===== src/rtl/idx_alloc.sv =====
// Round-robin free-list allocator. Offers the next free entry (searching from a
// rotating pointer), accepts releases by encoded index, tracks occupancy, and
// pulses o_err one cycle after any illegal request.
module idx_alloc #(
  parameter int unsigned N = 16
) (
  input  logic                      clk,
  input  logic                      rst,
  input  logic                      i_alloc_vld,
  output logic                      o_alloc_rdy,
  output logic [$clog2(N)-1:0]      o_alloc_idx,
  input  logic                      i_free_vld,
  input  logic [$clog2(N)-1:0]      i_free_idx,
  output logic [N-1:0]              o_busy,
  output logic [$clog2(N+1)-1:0]    o_cnt,
  output logic                      o_full,
  output logic                      o_empty,
  output logic                      o_err
);

  localparam int unsigned W  = $clog2(N);
  localparam int unsigned CW = $clog2(N+1);

  logic [N-1:0]  busy_q, busy_d;
  logic [W-1:0]  ptr_q, ptr_d;
  logic [CW-1:0] cnt_q, cnt_d;
  logic          err_q, err_d;

  logic          offer_vld;
  logic [W-1:0]  offer_idx;
  logic [W-1:0]  cand;
  logic          alloc_ok, alloc_err, free_ok, free_err;

  // Offer search: descending loop so the smallest distance from ptr wins.
  always_comb begin
    offer_vld = 1'b0;
    offer_idx = '0;
    cand      = '0;
    for (int k = N - 1; k >= 0; k--) begin
      cand = ptr_q + W'(k);
      if (!busy_q[cand]) begin
        offer_vld = 1'b1;
        offer_idx = cand;
      end
    end
  end

  // Request legality and next-state computation.
  always_comb begin
    alloc_ok  = i_alloc_vld & offer_vld;
    alloc_err = i_alloc_vld & ~offer_vld;
    // Freeing an idle entry (including the one being allocated now) is a double free.
    free_ok   = i_free_vld & busy_q[i_free_idx];
    free_err  = i_free_vld & ~busy_q[i_free_idx];

    busy_d = busy_q;
    if (free_ok)  busy_d[i_free_idx] = 1'b0;
    if (alloc_ok) busy_d[offer_idx]  = 1'b1;

    ptr_d = alloc_ok ? offer_idx + W'(1) : ptr_q;
    cnt_d = cnt_q + CW'(alloc_ok) - CW'(free_ok);
    err_d = alloc_err | free_err;
  end

  // State registers with synchronous reset.
  always_ff @(posedge clk) begin
    if (rst) begin
      busy_q <= '0;
      ptr_q  <= '0;
      cnt_q  <= '0;
      err_q  <= 1'b0;
    end else begin
      busy_q <= busy_d;
      ptr_q  <= ptr_d;
      cnt_q  <= cnt_d;
      err_q  <= err_d;
    end
  end

  // Outputs derive from registered state only.
  always_comb begin
    o_alloc_rdy = offer_vld;
    o_alloc_idx = offer_idx;
    o_busy      = busy_q;
    o_cnt       = cnt_q;
    o_full      = (cnt_q == CW'(N));
    o_empty     = (cnt_q == '0);
    o_err       = err_q;
  end

endmodule


===== config.mk =====
export PLATFORM = asap7
export DESIGN_NAME = idx_alloc
export DESIGN_NICKNAME = d
export VERILOG_FILES = /design/src/rtl/idx_alloc.sv
export SDC_FILE = /design/constraint.sdc
export NUM_CORES = 1
export LEC_CHECK = 0
export BUFFER_PORTS_ARGS = -buffer_cell BUFx2_ASAP7_75t_R
export CAP_MARGIN = 30
export CORE_UTILIZATION = 45
export CORNER = TC
export CTS_CLUSTER_DIAMETER = 25
export DETAILED_ROUTE_END_ITERATION = 10
export PLACE_DENSITY_LB_ADDON = 0.15
export SYNTH_ARGS = -nofsm -noshare
export SYNTH_HDL_FRONTEND = slang
export SYNTH_SLANG_ARGS = --single-unit

===== constraint.sdc =====
# times in ps, capacitances in fF
create_clock -name clk -period 700 [get_ports clk]
set_input_delay 210 -clock clk [delete_from_list [all_inputs] [get_ports clk]]
set_output_delay 210 -clock clk [all_outputs]
set_load 5 [all_outputs]

Yosys cells after proc, flatten, opt, wreduce, memory -nomap -nowiden
Cells that the tools add are included.

Add/sub/neg operators: 18. Order comparisons: 20. Equality and inequality tests: 1. Muxes and demuxes: 72. Bitwise gates (word level): 10. Reduce and logical (&&, ||, !) cells: 3.

Operators with widths (count): less-than comparator 4 x 5 -> 1 bit (second input constant) (18); binary-select mux 1 bit (select 4 bit) (17); two-way mux 4 bit (16); two-way mux 1 bit (35); adder 4 bit (second input constant) (8); two-way mux 16 bit (2); adder 4 x 3 -> 4 bit (second input constant) (4); AND 16 bit (1); NOT 16 bit (1); OR 16 bit (1); adder 4 x 1 -> 4 bit (second input constant) (2); adder 4 x 2 -> 4 bit (second input constant) (2); demux 1 bit (select 4 bit) (2); >= comparator 4 x 1 -> 1 bit (second input constant) (2); adder 5 x 1 -> 5 bit (1); == test 5 bit (second input constant) (1); logical NOT 5 bit (1); subtractor 5 x 1 -> 5 bit (1); AND 1 bit (4); logical AND 1 bit (2); NOT 1 bit (2); OR 1 bit (1).

Bits in registers: 26.

Longest topological paths before layout
Gate-level depths: netlist of the first run.

Depth after elaboration: 25. Mapped depth: 19. Depth with buffers taken out: 15.

Worst setup path after synthesis of the first run
No wires, ideal clock.

Path kind: reg2out. Start: register ptr_q[0]. End: output o_alloc_idx[2]. Arrival time: 429.8 ps. Data required time: 490.0 ps. Slack: 60.2 ps. Stages on the path, launching flop included: 13. Path buffers: 1. Path through: DFFHQNx1 BUFx4f AND2x4 OA211x2 AO221x1 OR3x1 OA211x2 AND3x1 OA31x2 OR5x1 AO221x2 NAND2x2 INVx4.

Cells in the longest elaborated chain, start to end: 19. Elaborated cells on any way between the ends: 63. Classes of those cells: add/sub: 15; mux: 48.

Ends and longest elaborated chain: from (decl) (RTL line 25) `logic [W-1:0] ptr_q, ptr_d;`; from (signal assigned) (RTL line 74) `ptr_q <= ptr_d;`; adder 4 bit (RTL line 40) `cand = ptr_q + W'(k);`; binary-select mux 1 bit (select 4 bit) (RTL line 41) `if (!busy_q[cand]) begin`; two-way mux 1 bit (implied by the code) (RTL line 41); two-way mux 4 bit (15 in series) (RTL line 41); two-way mux 4 bit * (RTL line 41); to (decl) (RTL line 11) `output logic [$clog2(N)-1:0] o_alloc_idx,`.

Mark *: on every way between the ends. The rest lies on a longest branch, timed or not. The select of a mux whose other input is x is not followed.

Worst setup path in the final report of the first run
Start: register ptr_q[1]. End: output o_alloc_idx[2].

The elaborated chain is that of the path after synthesis.

==> flow_metrics.tcl, run 1 <==
set metrics [dict create \
    async_flop_share_pct 0 \
    nFillCells 718 \
    cts_inserted_buffers 3 \
    die_x_um 13.6 \
    hold_violations 0 \
    start_util_pct 46.3 \
    worstSetupEndpointType "primary output" \
    worstPathArrival_ps 524 \
    avgSynthCellArea_um2 0.113 \
    grt_pass1_vias 5146 \
    wire_per_inst_um 2.53 \
    instances_no_fill 697 \
    layout_setup_ws_ps -33.7 \
    core-area_um2 132 \
    ys_seq_area_share_pct 12.4 \
    place.gp.congestion 0.635 \
    cts-root-buf "BUFx4" \
    netlist_top_cells_area "DFFHQNx1 12%, AND2x2 6.9%, AO21x1 6.9%, NAND2x1 6.9%, OA211x2 5.9%" \
    htreeDepth 1 \
    drive_gt1_share_pct 43.2 \
    route.antenna.remaining_nets 0 \
    grt_first_pass_wirelength_um 2670 \
    path_clk_slew_ps 29 \
    n_antenna_cell 0 \
    finalSetupViolations 4 \
    dieArea_um2 186 \
    fin_crit_ps 734 \
    ios 37 \
    yosys.area.top_type_share_pct 12.4 \
    die_h_um 13.6 \
    crit_end "o_alloc_idx[2]" \
    grt_setup_unrepaired "yes" \
    critPathKind "flop to primary output" \
    cts_buffer_depth 2 \
    synth_cell_type_count 48 \
    rr_worst_depth 19 \
    place_ws_ps 12.2 \
    max_freq_mhz 1360 \
    required_ps 490 \
    relSlewSlack_pct 61.3 \
    crit_fanout 8 \
    grt_max_degree 18 \
    clkLatencyLatePin_ps 56 \
    ys_warn_count 1 \
    wl_um 1760 \
    dr.pass1.iters 4 \
    netlist_area_um2 60.9 \
    synthFlopType "DFFHQNx1" \
    fin_nets 623 \
    cts_sinks 26 \
    fin_skew_ps 3.93 \
    reg2reg_from "ptr_q[1]$_SDFFE_PP0P_" \
    rr_endpoint "o_cnt[4]$_SDFF_PP0_" \
    grt_usage_pct 11.5 \
    cts_tree "built" \
    setup_tns_ps -87.2 \
    fin_util_pct 53.9 \
    drc 0 \
    routed_via_density 8.26 \
    critPathLaunch "ptr_q[1]$_SDFFE_PP0P_" \
    worst_pin_slew_ps 124 \
    violations "setup timing" \
    rows 42 \
    worstSetupStartpointType "flop" \
    syn_nets 548 \
    holdCritPathClass "flop to flop" \
    grt_overflow 0 \
    r2r_slack_ps 74 \
    syn_inst 539 \
    vias 5759 \
    dp_hpwl_um 1410 \
    area_growth_pct 16.5 \
    placedCellCount 663 \
    holdBufCountCts 0 \
    timing.final.crit_share_pct 105 \
    yosys.area.top_type "DFFHQNx1" \
    slew_viol_final 0 \
    cap_viol_max_count 0 \
    detailedRoute.firstIterationViolations 127 \
    status "finished with violations" \
    port_buffers 36 \
    ys_seq_elements 26 \
]
==> routing by layer <==
metal | wire, µm | part of all wire (%) | vias up | GRT usage, %
M1 | - | - | 2153 | -
M2 | 614 | 35 | 3090 | 25.1
M3 | 871 | 49 | 454 | 24.4
M4 | 181 | 10 | 62 | 1.97
M5 | 93 | 5.3 | 0 | 4.27
M6 | 0 | 0 | 0 | 0
M7 | 0 | 0 | - | 0
==> layout make-up <==
class | instances | area [µm²] | share of cell area [%]
clock buffer | 4 | 0.423 | 0.596
tap | 84 | 2.45 | 3.45
timing repair buffer | 96 | 8.94 | 12.6
sequential | 26 | 7.61 | 10.7
inverter | 42 | 1.98 | 2.79
multi-input combinational | 445 | 49.6 | 69.9
==> worst min path at each step <==
stage | cells after the start | startpoint | endpoint
3_5_place_dp | 2 | o_busy[4]$_SDFF_PP0_ | o_busy[4]$_SDFF_PP0_
4_1_cts | 2 | o_busy[4]$_SDFF_PP0_ | o_busy[4]$_SDFF_PP0_
6_report | 2 | o_busy[4]$_SDFF_PP0_ | o_busy[4]$_SDFF_PP0_
5_1_grt | 2 | o_busy[4]$_SDFF_PP0_ | o_busy[4]$_SDFF_PP0_
3_3_place_gp | 2 | o_busy[4]$_SDFF_PP0_ | o_busy[4]$_SDFF_PP0_
2_1_floorplan | 2 | o_busy[4]$_SDFF_PP0_ | o_busy[4]$_SDFF_PP0_
==> sequential cells by signal (all words and copies together), names as in the netlist <==
name	count
o_busy	16
o_cnt	5
ptr_q	4
o_err	1
==> Yosys cell counts (all sizes together), types with 7 or more instances <==
cell type,instances
AOI211,8
AO32,7
OA21,20
AO211,10
INV,42
OR3,31
DFFHQN,26
OA211,31
AND3,38
NAND2,49
NAND3,8
AND4,8
OAI21,17
OR4,11
OAI22,13
NOR2,15
AND2,49
AOI21,13
BUF,26
AO21,50
XNOR2,20
==> cells in the final DEF (no fill, tap or decap), drive strengths merged, types with 8 or more instances in the layout <==
cell and count:
OR3 31, AND3 38, NAND2 49, OR4 11, AND2 49, OA211 31, DFFHQN 26, AO21 50
BUF 100, OAI22 13, AND4 8, OAI21 17, AOI21 13, AOI211 8, XNOR2 20, INV 42
NOR2 15, OA21 20, AO211 10, NAND3 8
==> worst max-delay path: stages, from the launching register on <==
cell and delay [ps]:
DFFHQNx2 61, BUFx6f 25, BUFx12f 21, BUFx12f 18, NAND2x1 10, OA211x2 45, OR3x1 37, AND3x1 22
OA211x2 35, AND3x1 20, OA31x2 25, OR5x1 45, AO221x2 43, NAND2x2 23, INVx4 10, BUFx6f 19
==> cell families after synthesis <==
family,after synthesis,synth area share (%)
simple gates,224,34.3
compound gates,198,40.1
buf+inv,68,6.96
flops,26,12.4
xor+xnor,22,5.81
fa+ha+maj,1,0.335
==> metrics by stage <==
stage	area, µm²	hold slack, ps
2_1_floorplan	60.9	65.3
3_3_place_gp	66.5	67.7
3_5_place_dp	66.5	68.7
4_1_cts	70.1	68.3
5_1_grt	71.0	72.4
6_report	71.0	67.9
==> repair_timing <==
item                                    4_1_cts  5_1_grt
gates cloned                                  2        0
pin swaps                                    24       15
gates resized for setup                      25        8
setup buffers                                22        6
endpoints found under the setup margin        4        4
Power of run 1 is left out: the tool's default activity adds up to more than one toggle a clock period on the data nets, which glitch-free logic cannot reach.
==> run 2, diff against run 1 <==
- ABC_AREA: not set -> 1
- CORE_UTILIZATION: 45 -> 41
==> flow_metrics.tcl, run 2 <==
set metrics [dict create \
    status "finished with violations" \
    violations "setup timing" \
    synthFlopType "DFFHQNx1" \
    grt_use_m2_pct 20.8 \
    netlist_area_um2 60.2 \
    grt_pass1_vias 4610 \
    area_growth_pct 15.6 \
    holdCritPathClass "flop to flop" \
    htreeDepth 1 \
    cap_viol_max_count 0 \
    n_antenna_cell 0 \
    grt_max_degree 26 \
    dieArea_um2 199 \
    fin_skew_ps 3.43 \
    drive_gt1_share_pct 30.9 \
    ys_seq_area_share_pct 12.6 \
    syn_nets 585 \
    r2r_slack_ps 47 \
    die_x_um 14.1 \
    wl_m4_um 105 \
    nFillCells 804 \
    yosys.area.top_type_share_pct 13.2 \
    cts_sinks 26 \
    seqCellArea_um2 7.61 \
    cts_buffer_depth 2 \
    vias 4980 \
    wire_per_inst_um 2.01 \
    worst_pin_slew_ps 128 \
    cts-root-buf "BUFx4" \
    synth_cell_type_count 35 \
    critPathKind "flop to primary output" \
    fin_crit_ps 707 \
    start_util_pct 42.1 \
    grt_overflow 0 \
    fin_nets 652 \
    port_buffers 36 \
    grt_first_pass_wirelength_um 2280 \
    path_clk_slew_ps 28 \
    grt.busiest_layer "M2" \
    multiInputGateArea_um2 46.4 \
    rr_worst_depth 24 \
    layout_common_cells "75 x INVx1, 68 x AOI21x1, 61 x NAND2x1, 60 x OAI21x1, 54 x AO21x1" \
    grt_use_m3_pct 19.7 \
    finalSetupViolations 2 \
    netlist_top_cells_area "AOI21x1 13%, DFFHQNx1 13%, OAI21x1 12%, NAND2x1 9.7%, AO21x1 7.9%" \
    ios 37 \
    layout_setup_ws_ps -7.05 \
    dpl_cell_area_um2 64.3 \
    routed_via_density 6.83 \
    clkLatencyLatePin_ps 56 \
    syn_inst 576 \
    fin_util_pct 48.6 \
    setup_tns_ps -10.9 \
    postLayoutCellArea_um2 69.6 \
    rows 44 \
    place.gp.congestion 0.591 \
    grt_setup_unrepaired "yes" \
    avgSynthCellArea_um2 0.104 \
    worstSetupStartpointType "flop" \
    core-area_um2 143 \
    worstSetupEndpointType "primary output" \
    ys_warn_count 1 \
    cts_tree "built" \
    wl_um 1470 \
    dp_hpwl_um 1160 \
    wl_m3_um 768 \
    detailedRoute.firstIterationViolations 70 \
    largest_reg_flops 16 \
    synth_common_cells "80 x INVx1, 68 x AOI21x1, 67 x NAND2x1" \
    route.antenna.remaining_nets 0 \
    crit_fanout 6 \
    worstPathArrival_ps 497 \
    relSlewSlack_pct 59.9 \
    hold_path_depth 2 \
    ys_seq_elements 26 \
    required_ps 490 \
    die_h_um 14.1 \
    cts_inserted_buffers 3 \
    dr.pass1.iters 3 \
    hold_violations 0 \
    timing.final.crit_share_pct 101 \
    max_freq_mhz 1410 \
    synth.most_common_cell "INVx1" \
    grt_usage_pct 9.00 \
    async_flop_share_pct 0 \
    slew_viol_final 0 \
    m4_usage_pct 0.971 \
    drc 0 \
    wl_m2_um 564 \
    layout_commonest_cell "INVx1" \
    yosys.area.top_type "AOI21x1" \
]
## run 2: cell types whose count changed in the layout (fill, tap and decap cells not counted), moves of 15 or more
cell     before  now
NAND2x1      46   61
OAI21x1      17   60
INVx1        38   75
AOI21x1      13   68
OA211x2      31    4
XNOR2x2      19    2
NOR2x1       15   41
AND3x1       37   15
## run 2: cell type report
type | instances | share of cell area [%]
multi-input cells | 434 | 66.7
repair buffers | 82 | 11.1
flip-flops and latches | 26 | 10.9
inverters | 96 | 7.11
well taps | 88 | 3.69
clock buffers | 3 | 0.440
## run 2: metrics by stage
step,hold slack (ps),setup slack (ps),std cells
after floorplan,72.9,63.2,576
after global placement,69.6,23.2,691
after detailed placement,72.4,22.8,691
after CTS,72.1,-3.38,717
after global routing,77.1,-24.9,729
final,71.8,-7.05,729
## run 2: worst paths after layout
check,from,to
max,ptr_q[0]$_SDFFE_PP0P_,o_alloc_idx[1]
min,o_cnt[4]$_SDFF_PP0_,o_cnt[4]$_SDFF_PP0_
max reg2reg,ptr_q[0]$_SDFFE_PP0P_,o_cnt[4]$_SDFF_PP0_
min reg2reg,o_cnt[4]$_SDFF_PP0_,o_cnt[4]$_SDFF_PP0_
## run 2: what timing repair did
| action | CTS | global route |
|---|---|---|
| hold buffers | 0 | 0 |
| cloned | 2 | 0 |
| setup endpoints to repair | 5 | 5 |
| setup buffers | 21 | 12 |
| resized for setup | 25 | 17 |
| pin swaps | 12 | 19 |
## run 2: layer usage
layer	vias up	part of all wire, %
M1	2014	-
M2	2672	38
M3	261	52
M4	33	7.2
M5	0	2.0
M6	0	0
M7	-	0
## run 2: logic make-up after synthesis
kind of cell	count (synthesis)	synth area share [%]
DFF	26	12.6
buffers and inverters	117	11.1
adders and majority gates	1	0.339
xor gates and xnor gates	14	3.76
AOI/OAI and AO/OA	209	37.7
and+or+nand+nor	209	34.4
## run 2: worst max-delay path: stages, from the launching register on
cell and delay, ps:
DFFHQNx1 64, BUFx6f 31, BUFx12f 21, XNOR2x2 40, NOR2x1 23, BUFx3 23
OAI21x1 15, AOI21x1 17, NOR2x1 20, NOR2x1 20, NAND2x1 20, INVx1 12
OAI21x1 14, AOI21x1 12, OAI21x1 15, AOI21x1 12, OAI21x1 14, NAND2x1 12
AOI21x1 14, OAI21x1 13, BUFx3 25
Power of run 2 is left out for the same reason.
==> run 3, diff against run 2 <==
- CORE_MARGIN: not set -> 1.5
- CORE_UTILIZATION: 41 -> 50
==> flow_metrics.tcl, run 3 (synthesis results as in run 2) <==
set metrics [dict create \
    grt_pass1_vias 4639 \
    status "finished with violations" \
    whs_ps 70.1 \
    path_clk_slew_ps 27 \
    cap_viol_max_count 0 \
    layout_common_cells "77 x INVx1, 68 x AOI21x1, 64 x NAND2x1, 60 x OAI21x1, 53 x AO21x1" \
    wl_um 1450 \
    core-area_um2 118 \
    critPathKind "flop to primary output" \
    grt_first_pass_wirelength_um 2320 \
    routed_via_density 6.95 \
    wire_per_inst_um 2.01 \
    nFillCells 730 \
    instances_no_fill 719 \
    crit_fanout 8 \
    max_freq_mhz 1410 \
    cts-root-buf "BUFx4" \
    clkLatencyLatePin_ps 56 \
    detailedRoute.firstIterationViolations 121 \
    cts_sinks 26 \
    r2r_slack_ps 46 \
    layout_setup_ws_ps -9.57 \
    relSlewSlack_pct 60.9 \
    dp_hpwl_um 1170 \
    route.antenna.remaining_nets 0 \
    fin_nets 649 \
    ios 37 \
    hold_violations 0 \
    worst_pin_slew_ps 125 \
    cp_slowest_stage_delay_ps 69 \
    dpl_cell_area_um2 64.2 \
    fin_crit_ps 710 \
    worstSetupEndpointType "primary output" \
    worstPathArrival_ps 500 \
    finalSetupViolations 4 \
    reg2reg_from "ptr_q[0]$_SDFFE_PP0P_" \
    placedCellCount 683 \
    rows 40 \
    layout_commonest_cell "INVx1" \
    path_cells "BUFx10 -> XOR2x2 -> BUFx3 -> NOR2x2 -> OR3x1 -> AND2x4 -> AOI21x1 -> INVx3 -> AO21x1 -> OAI21x1 -> AOI21x1 -> OAI21x1 -> AOI21x1 -> OAI21x1 -> AOI21x1 -> OAI21x1 -> INVx2 -> BUFx6f" \
    grt_max_degree 22 \
    htreeDepth 1 \
    critPathSlowestCell "DFFHQNx1" \
    crit_cells 18 \
    hp-start "o_cnt[4]$_SDFF_PP0_" \
    whs_endpoint "o_cnt[4]$_SDFF_PP0_" \
    die_h_um 14.0 \
    postLayoutCellArea_um2 68.2 \
    n_antenna_cell 0 \
    cts_tree "built" \
    grt_setup_unrepaired "yes" \
    start_util_pct 51.1 \
    cts_inserted_buffers 3 \
    timing.final.crit_share_pct 101 \
    critical_path_buf_inv_count 5 \
    cts_buffer_depth 2 \
    die_x_um 14.0 \
    grt_overflow 0 \
    cpLargestDelayFamily "compound AO/OA/AOI/OAI gates" \
    violations "setup timing" \
    vias 4995 \
    largest_reg_flops 16 \
    port_buffers 36 \
    hold_path_depth 2 \
    holdCritPathClass "flop to flop" \
    dieArea_um2 195 \
    rr_endpoint "o_cnt[4]$_SDFF_PP0_" \
    area_growth_pct 13.4 \
    rr_worst_depth 23 \
    worstSetupStartpointType "flop" \
    grt_usage_pct 9.07 \
    drc 0 \
    holdBufCountCts 0 \
    dr.pass1.iters 4 \
    drive_gt1_share_pct 29.9 \
    required_ps 490 \
    place.gp.congestion 0.566 \
    slew_viol_final 0 \
    fin_skew_ps 3.99 \
]
[run 3: changes by cell type in the layout (fill, tap and decap cells not counted), sizes merged]
| cell | before | now |
|---|---|---|
| CKINVDC | 1 | 0 |
| INV | 95 | 96 |
| BUF | 85 | 83 |
[run 3: worst register-to-register path, delay by kind of cell (launching register included)]
family,cells,stage delay [ps]
compound gates,5,114
fa+ha+maj,1,38
buf+inv,4,98
flops,1,69
simple gates,13,334
[run 3: what timing repair did]
action,CTS,global route
hold endpoints to repair,0,0
resized for setup,17,6
setup endpoints to repair,5,5
gates cloned,3,0
setup buffers,25,4
pin swaps,18,16
[run 3: area by class of cell]
class	count	area, µm²	area share, %
clock buffer	4	0.423	0.620
multi-input combinational	434	46.2	67.8
inverter	96	4.65	6.82
sequential	26	7.60	11.1
tap	80	2.33	3.42
timing repair buffer	79	6.97	10.2
[run 3: worst max-delay path by stage]
| stage | start | endpoint | slack, ps |
|---|---|---|---|
| floorplan | ptr_q[0]$_SDFFE_PP0P_ | o_alloc_idx[2] | 63 |
| global placement | ptr_q[1]$_SDFFE_PP0P_ | o_alloc_idx[2] | 33 |
| detailed placement | ptr_q[0]$_SDFFE_PP0P_ | o_alloc_idx[2] | 29 |
| CTS | ptr_q[0]$_SDFFE_PP0P_ | o_alloc_idx[2] | -9 |
| global route | ptr_q[0]$_SDFFE_PP0P_ | o_alloc_idx[1] | -30 |
| finish | ptr_q[0]$_SDFFE_PP0P_ | o_alloc_idx[2] | -10 |
[run 3: metrics by stage]
stage	util [%]	setup TNS, ps	worst slack [ps]
final	57.9	-21.5	-9.57
after global routing	57.9	-126	-30.2
after CTS	57.4	-22.9	-8.93
after detailed placement	54.5	0	29.0
after global placement	54.5	0	32.8
after floorplan	-	0	63.2
[run 3: per-layer routing]
metal / wire [µm] / global-route usage (%) / vias to the layer above
M1: - / - / 2012
M2: 538 / 19.8 / 2719
M3: 795 / 20.8 / 233
M4: 86 / 0.910 / 31
M5: 25 / 1.58 / 0
M6: 0 / 0 / 0
M7: 0 / 0 / -
Power of run 3 is left out for the same reason.
